File: src/rtl/uart_sr_9bit_pkg.sv
// Shared UART constants for the receive datapath.
//   DATA_BITS     : payload bits per frame
//   FRAME_SR_BITS : bits captured by the receive shift register (data + stop)
//   UART_IDLE     : line level when idle (mark)
package uart_sr_9bit_pkg;

    localparam int unsigned DATA_BITS     = 8;
    localparam int unsigned FRAME_SR_BITS = 9;
    localparam logic        UART_IDLE     = 1'b1;

endpackage

File: src/rtl/flex_stp_sr.sv
// Generic serial-to-parallel shift register.
// Parameters:
//   NUM_BITS  : register width
//   SHIFT_MSB : 1 = shift toward MSB (new bit at LSB), 0 = shift toward LSB (new bit at MSB)
// Ports:
//   clk          : system clock, rising edge
//   n_rst        : asynchronous active-low reset, loads all ones
//   shift_enable : one shift per rising edge while high
//   serial_in    : serial input bit
//   parallel_out : register contents
module flex_stp_sr #(
    parameter int unsigned NUM_BITS  = 4,
    parameter bit          SHIFT_MSB = 1'b1
) (
    input  logic                clk,
    input  logic                n_rst,
    input  logic                shift_enable,
    input  logic                serial_in,
    output logic [NUM_BITS-1:0] parallel_out
);

    logic [NUM_BITS-1:0] sr_q;
    logic [NUM_BITS-1:0] sr_d;
    logic [NUM_BITS-1:0] shifted;

    // Separate single-bit case keeps the slices below legal for NUM_BITS == 1.
    if (NUM_BITS == 1) begin : g_single
        assign shifted = serial_in;
    end else if (SHIFT_MSB) begin : g_to_msb
        assign shifted = {sr_q[NUM_BITS-2:0], serial_in};
    end else begin : g_to_lsb
        assign shifted = {serial_in, sr_q[NUM_BITS-1:1]};
    end

    always_comb begin
        sr_d = sr_q;
        if (shift_enable) begin
            sr_d = shifted;
        end
    end

    // All-ones reset matches an idle (mark) serial line.
    always_ff @(posedge clk or negedge n_rst) begin
        if (!n_rst) begin
            sr_q <= '1;
        end else begin
            sr_q <= sr_d;
        end
    end

    assign parallel_out = sr_q;

endmodule

File: src/rtl/uart_sr_9bit.sv
// UART receive shift register: captures 8 data bits and the stop bit LSB-first.
// Ports:
//   clk          : system clock, rising edge
//   n_rst        : asynchronous active-low reset, outputs return to idle (all ones)
//   shift_strobe : one shift per rising edge while high (once per bit period)
//   serial_in    : synchronized RX bit
//   packet_data  : received byte, bit 0 = first data bit received
//   stop_bit     : most recently received bit (stop bit once the frame is complete)
module uart_sr_9bit
    import uart_sr_9bit_pkg::*;
(
    input  logic                 clk,
    input  logic                 n_rst,
    input  logic                 shift_strobe,
    input  logic                 serial_in,
    output logic [DATA_BITS-1:0] packet_data,
    output logic                 stop_bit
);

    logic [FRAME_SR_BITS-1:0] frame;

    // New bits enter at the MSB so the first data bit ends up in bit 0 after a full frame.
    flex_stp_sr #(
        .NUM_BITS  (FRAME_SR_BITS),
        .SHIFT_MSB (1'b0)
    ) u_sr (
        .clk          (clk),
        .n_rst        (n_rst),
        .shift_enable (shift_strobe),
        .serial_in    (serial_in),
        .parallel_out (frame)
    );

    assign stop_bit    = frame[FRAME_SR_BITS-1];
    assign packet_data = frame[DATA_BITS-1:0];

endmodule

File: config.mk
export PLATFORM = ihp-sg13g2
export DESIGN_NAME = uart_sr_9bit
export DESIGN_NICKNAME = d
export VERILOG_FILES = /design/src/rtl/uart_sr_9bit_pkg.sv /design/src/rtl/flex_stp_sr.sv /design/src/rtl/uart_sr_9bit.sv
export SDC_FILE = /design/constraint.sdc
export NUM_CORES = 1
export LEC_CHECK = 0
export BUFFER_PORTS_ARGS = -buffer_cell sg13g2_buf_2
export CAP_MARGIN = 5
export CORE_AREA = 22 22 85 88
export DETAILED_ROUTE_END_ITERATION = 16
export DIE_AREA = 0 0 107 110
export SYNTH_ARGS = -nofsm -noshare
export SYNTH_HDL_FRONTEND = slang
export SYNTH_SLANG_ARGS = --single-unit
export TNS_END_PERCENT = 100
File: constraint.sdc
create_clock -name clk -period 0.8 [get_ports clk]
set_clock_uncertainty 0.15 [all_clocks]
set_input_delay 0.04 -clock clk [delete_from_list [all_inputs] [get_ports clk]]
set_output_delay 0.04 -clock clk [all_outputs]
set_load 0.02 [all_outputs]
==> impl_results.md, run 1 <==
* Initial drt markers at 13
* Pwr dens at 1200 nW/um2
* # setup viols final at 0
* Ports at 13
* Pint at 821 uW
* Remaining DRCs at 0
* # fillers at 300
* Mapped Area at 729 um2
* RSZ-0062 raised after global routing: false
* Crit Path Max Fanout at 8
* Root buffer cell: buf_2
* # placed instances at 51
* Req. time, crit path at 0.68 ns
* Max Cap Viol at 0
* Final net count at 63
* Vias per cell at 4.79
* Htree depth at 1
* # clock sinks at 9
* Clock Latency Late Sink at 0.16 ns
* # port buffers at 12
* Multi-input gate area at 149 um2
* Post-route cell area at 858 um2
* Via Count at 278
* Run status: finished clean
* Worst Path Arrival at 0.62 ns
* TAP cells at 0
* Reg2reg end: u_sr.parallel_out[5]
* Vias in the first global route at 324
* Max-Slew Margin vs Limit at 93.9%
* Std cell rows at 17
* Cts bufs inserted at 3
* #FFs+latches synth at 9
* Die Y at 110 um
* Worst reg2reg path depth at 2
* Worst vdd ir at 0.00522 V
* Max reg flops at 9
* Total power at 1.03 mW
* Register area share after synthesis at 60.4%
* Sequential power share at 67.4%
* Diodes inserted at 0
* Die Span X at 107 um
* Post-DP HPWL at 1.09 mm
* Fraction of layout cells with a size suffix above 1 at 27.6%
* Gpl congestion at 0.491
* Post-placement cell area at 771 um2
* Sw Share at 20.5%
* Net Switching at 211 uW
* Overall routing resource usage at 1.82%
* Achievable frequency at 1340 MHz
* Pre-antenna DRT Iters at 2
* Avg WL per Cell at 23.2 um
* Post-synth net total at 42
* Core footprint at 4040 um2
* Grt Metal3 use at 3.47%
* Worst-path clk slew at 0.05 ns
* Initial antenna violation count at 0
* CP max stage delay at 0.35 ns
* Worst setup EP type: async pin
* Final period util at 93.5%
* Initial core utilization at 18.1%
* Power share of the combinational group at 15.5%
* Synth top area share at 60.4%
* Grt ovf at 0
* Max Buffers Root-to-Sink at 2
* P&R area growth vs syn at 17.7%
* Hold Fails Final Rpt at 0
* Leak at 200 nW
* TNS Setup at 0 ns
* Reg2Reg Launch Point: u_sr.parallel_out[5]
* Mapped Cells at 38
* Avg Cell Area, Syn at 19.2 um2
* Gr busiest metal: Metal2
* Final wirelength at 1.35 mm
* Yosys warns at 1
* Max-fanout violation count at 0
* Metal4 Track Usage GR at 0%
* Register area at 441 um2
* Total die area at 11800 um2
* Netlist cell types at 6
* Metal2 Use GR at 3.80%
* Post-route ant nets at 0
* Worst hold path type: in2reg
* Crit-path cells: dlygate4sd3_1 > buf_4 > buf_1
* Clk network pwr share at 17.1%
* Pin count of the biggest net entering global routing at 9
* Leading area contributor after synthesis: dfrbpq_1
* Most frequent cells in the layout: buf_2, inv_1, o21ai_1, dfrbpq_1, nand2_1
* Hold path startpoint: shift_strobe
* Worst hold path depth at 3
* Reg2reg setup slack at 0.18 ns
* Startpoint types: primary input
* Measured slew at the worst slew-check pin at 0.152 ns
* Final min period at 0.748 ns
* Ranking of synthesized cells by area: dfrbpq_1, buf_16, o21ai_1, nand2_1, inv_1
* CTS tree: done
* First-pass GRT wire length at 2.19 mm
* Most common cell after layout, fill and taps aside: buf_2
* Final Max Tran Viols at 0
* Max stage delay cell, worst path: dlygate4sd3_1
* Crit Path Category: in2async
* Non-filler cells, final at 58
* Worst Hold Path EP: u_sr.parallel_out[3]
==> per-layer routing <==
metal / share of wire [%] / vias to the layer above / wire (um)
Metal1: - / 160 / -
Metal2: 52 / 118 / 695
Metal3: 48 / 0 / 651
Metal4: 0 / 0 / 0
Metal5: 0 / - / 0
==> final cells by class <==
| cell class | instances | area share [%] |
|---|---|---|
| clock buffer | 3 | 3.17 |
| sequential | 9 | 51.4 |
| timing repair buffer | 18 | 21.8 |
| inverter | 9 | 5.71 |
| multi-input combinational | 18 | 17.3 |
| clock inverter | 1 | 0.634 |
==> worst max-delay path by stage <==
stage,end,slack (ns),from
final,u_sr.parallel_out[0],0.05,n_rst
after global routing,packet_data[4],0.03,u_sr.parallel_out[4]
after CTS,u_sr.parallel_out[0],0.02,n_rst
after detailed placement,u_sr.parallel_out[5],0.11,shift_strobe
after global placement,u_sr.parallel_out[6],0.14,shift_strobe
after floorplan,u_sr.parallel_out[1],0.19,u_sr.parallel_out[1]
==> critical path, delay by kind of cell <==
family / cells / cell delay, ns
buffers and inverters: 3 / 0.58
==> power groups by stage <==
| stage | logic [mW] | registers (mW) | clock network, mW |
|---|---|---|---|
| global placement | 0.154 | 0.704 | 0 |
| finish | 0.160 | 0.696 | 0.177 |
| floorplan | 0.102 | 0.701 | 0 |
| global route | 0.182 | 0.699 | 0.207 |
| detailed placement | 0.157 | 0.706 | 0 |
| CTS | 0.167 | 0.696 | 0.187 |
==> cell usage after synthesis <==
library cell / n
o21ai_1: 9
buf_16: 2
inv_1: 9
dfrbpq_1: 9
nand2b_1: 1
nand2_1: 8
==> repair_timing <==
item                                    in CTS  in global routing
endpoints found under the setup margin       0                  2
endpoints found under the hold margin        9                  0
gates resized for setup                      0                  1
setup buffers                                0                  0
hold buffers                                 3                  0
==> per-stage QoR <==
step / worst slack, ns / util, % / hold slack, ns
floorplan: 0.188 / - / -0.0130
global placement: 0.138 / 19.1 / 0.0495
detailed placement: 0.109 / 19.1 / 0.0514
CTS: 0.0166 / 21.1 / 0.0000550
global route: 0.0332 / 21.2 / 0.00938
finish: 0.0523 / 21.2 / 0.00233
==> logic make-up (layout without fill, tap and decap cells) <==
logic type,count (synthesis),after routing,synth area share (%)
AO/OA/AOI/OAI,9,9,11.2
AND/OR/NAND/NOR,9,9,9.20
flip-flops,9,9,60.4
buffers and inverters,11,31,19.2
Note: power is estimated with default switching activity, not from simulation.
==> inputs of run 2 (changes only) <==
- ABC_AREA: unset -> 1
==> impl_results.md, run 2 <==
* TAP cells at 0 (unchanged)
* Worst hold path type: in2reg
* Measured slew at the worst slew-check pin at 0.145 ns (-0.00727 ns)
* Total power at 1.07 mW (+3.5%)
* First-pass GRT wire length at 2.30 mm (+4.9%)
* #FFs+latches synth at 9 (unchanged)
* Register area share after synthesis at 52.7% (-7.7 points)
* Register area at 441 um2 (unchanged)
* Overall routing resource usage at 1.89% (+0.072 points)
* Avg WL per Cell at 19.6 um (-16%)
* Most frequent cell after synthesis: nand2_2
* Ranking of synthesized cells by area: dfrbpq_1, nand2_2, nand2_1, inv_1, buf_16
* Fraction of layout cells with a size suffix above 1 at 50.0% (+22 points)
* Max-fanout violation count at 0 (unchanged)
* Post-route cell area at 987 um2 (+15%)
* Cts bufs inserted at 3 (unchanged)
* Achievable frequency at 1290 MHz (-3.4%)
* Pwr dens at 1080 nW/um2 (-10%)
* Remaining DRCs at 0 (unchanged)
* Initial core utilization at 20.7% (+2.6 points)
* Pin count of the biggest net entering global routing at 9 (unchanged)
* Total die area at 11800 um2 (unchanged)
* Vias per cell at 4.35 (-9.2%)
* DRT Metal2 WL at 773 um (+11%)
* Pre-CTS WS at 0.0759 ns (-0.0334 ns)
* Cts repair resizes at 0 (unchanged)
* Worst-path clk slew at 0.06 ns (about the same)
* Leak at 192 nW (-4.0%)
* Dominant synthesized flop cell: dfrbpq_1
* Max reg flops at 9 (unchanged)
* # fillers at 301 (+0.33%)
* Routed Metal3 length at 556 um (-15%)
* Final period util at 96.8% (+3.3 points)
* Vias in the first global route at 359 (+11%)
* Initial drt markers at 19 (+6)
* Post-placement cell area at 922 um2 (+20%)
* # clock sinks at 9 (unchanged)
* Most common cell after layout, fill and taps aside: nand2_2
* Std cell rows at 17 (unchanged)
* Post-synth net total at 52 (+24%)
* Req. time, crit path at 0.68 ns (about the same)
* Diodes inserted at 0 (unchanged)
* Run status: finished clean
* Ports at 13 (unchanged)
* Mapped Cells at 48 (+26%)
* Multi-input gate area at 261 um2 (+76%)
* Gpl congestion at 0.467 (-4.9%)
* Initial antenna violation count at 0 (unchanged)
* Post-route ant nets at 0 (unchanged)
* Root buffer cell: buf_2
* Final net count at 73 (+16%)
* Die Span X at 107 um (unchanged)
* PnR worst setup slack at 0.0259 ns (-0.0264 ns)
* Via Count at 296 (+6.5%)
* Hold Fails Final Rpt at 0 (unchanged)
* Leading area contributor after synthesis: dfrbpq_1
* Post-DP HPWL at 1.11 mm (+2.1%)
* # setup viols final at 0 (unchanged)
* Worst setup EP type: async pin
* Htree depth at 1 (unchanged)
* Commonest cells post-synth: nand2_2, inv_1, dfrbpq_1, nand2_1
* Pre-antenna DRT Iters at 2 (unchanged)
* Max Cap Viol at 0 (unchanged)
* Mapped Area at 836 um2 (+15%)
* Crit Path Max Fanout at 8 (unchanged)
* RSZ-0062 raised after global routing: false
* # port buffers at 12 (unchanged)
* Final Max Tran Viols at 0 (unchanged)
* Fin util at 24.4% (+3.2 points)
* Clock Latency Late Sink at 0.16 ns (about the same)
* Yosys warns at 1 (unchanged)
* Grt ovf at 0 (unchanged)
* P&R area growth vs syn at 18.0%
* Max-Slew Margin vs Limit at 94.2% (+0.29 points)
* Final min period at 0.774 ns (+0.0264 ns)
* Max Buffers Root-to-Sink at 2 (unchanged)
* Worst vdd ir at 0.00348 V (-33%)
* Die Y at 110 um (unchanged)
* CTS tree: done
* TNS Setup at 0 ns (unchanged)
* Worst Path Arrival at 0.65 ns (+0.03 ns)
* Avg Cell Area, Syn at 17.4 um2 (-9.2%)
* Core footprint at 4040 um2 (unchanged)
* Final wirelength at 1.33 mm (-1.2%)
* Netlist cell types at 6 (unchanged)
* Synth top area share at 52.7% (-7.7 points)
* Max layer used: Metal3
* Metal4 WL at 0 um (unchanged)
* Crit Path Category: in2async
* Startpoint types: primary input
* Most frequent cells in the layout: nand2_2, buf_2, inv_1
run 2: cell types whose count changed after synthesis:
cell | previous run | this run
nand2b_1 | 1 | 0
inv_16 | 0 | 1
nand2_2 | 0 | 18
nand2_1 | 8 | 9
inv_1 | 9 | 10
o21ai_1 | 9 | 0
buf_16 | 2 | 1
run 2: critical path, cell delays in order:
cell           delay (ns)
dlygate4sd3_1        0.34
buf_2                0.15
buf_1                0.12
run 2: final cells by class:
cell class	instances	area share, %
clock buffer	3	2.76
multi-input combinational	27	26.5
sequential	9	44.7
inverter	11	9.01
clock inverter	1	0.551
timing repair buffer	17	16.5
run 2: final timing paths:
check | start | slack [ns] | to | cells after the start
hold / removal | shift_strobe | 0.007 | u_sr.parallel_out[4] | 3
setup reg to reg | u_sr.parallel_out[4] | 0.20 | u_sr.parallel_out[3] | 2
setup / recovery | n_rst | 0.03 | u_sr.parallel_out[0] | 3
hold reg to reg | u_sr.parallel_out[0] | 0.15 | u_sr.parallel_out[0] | 2
min in group asynchronous | n_rst | 0.34 | u_sr.parallel_out[8] | 2
max in group clk | u_sr.parallel_out[5] | 0.09 | packet_data[5] | 2
run 2: through the flow:
step                std cells  hold WS [ns]
floorplan                  48       -0.0130
global placement           62        0.0931
detailed placement         62        0.0897
CTS                        68       0.00317
global route               68       0.00942
finish                     68       0.00744
run 2: repair_timing:
action                                 in CTS  in global routing
hold buffers                                2                  0
setup buffers                               0                  0
endpoints found under the hold margin       8                  0
run 2: where the power goes:
part / total (mW) / internal [mW] / switching (mW)
Sequential: 0.714 / 0.681 / 0.0321
Combinational: 0.176 / 0.0759 / 0.100
Clock: 0.179 / 0.0783 / 0.100
Total: 1.07 / 0.836 / 0.233
run 2: kinds of logic after synthesis:
kind of cell	share of synthesized area (%)
AND/OR/NAND/NOR	31.2
flip-flops	52.7
buffers and inverters	16.1
run 2: routing by layer:
metal	up-vias	global-route usage, %
Metal3	0	3.06
Metal1	181	-
Metal2	115	4.66
Metal4	0	0
Metal5	-	0
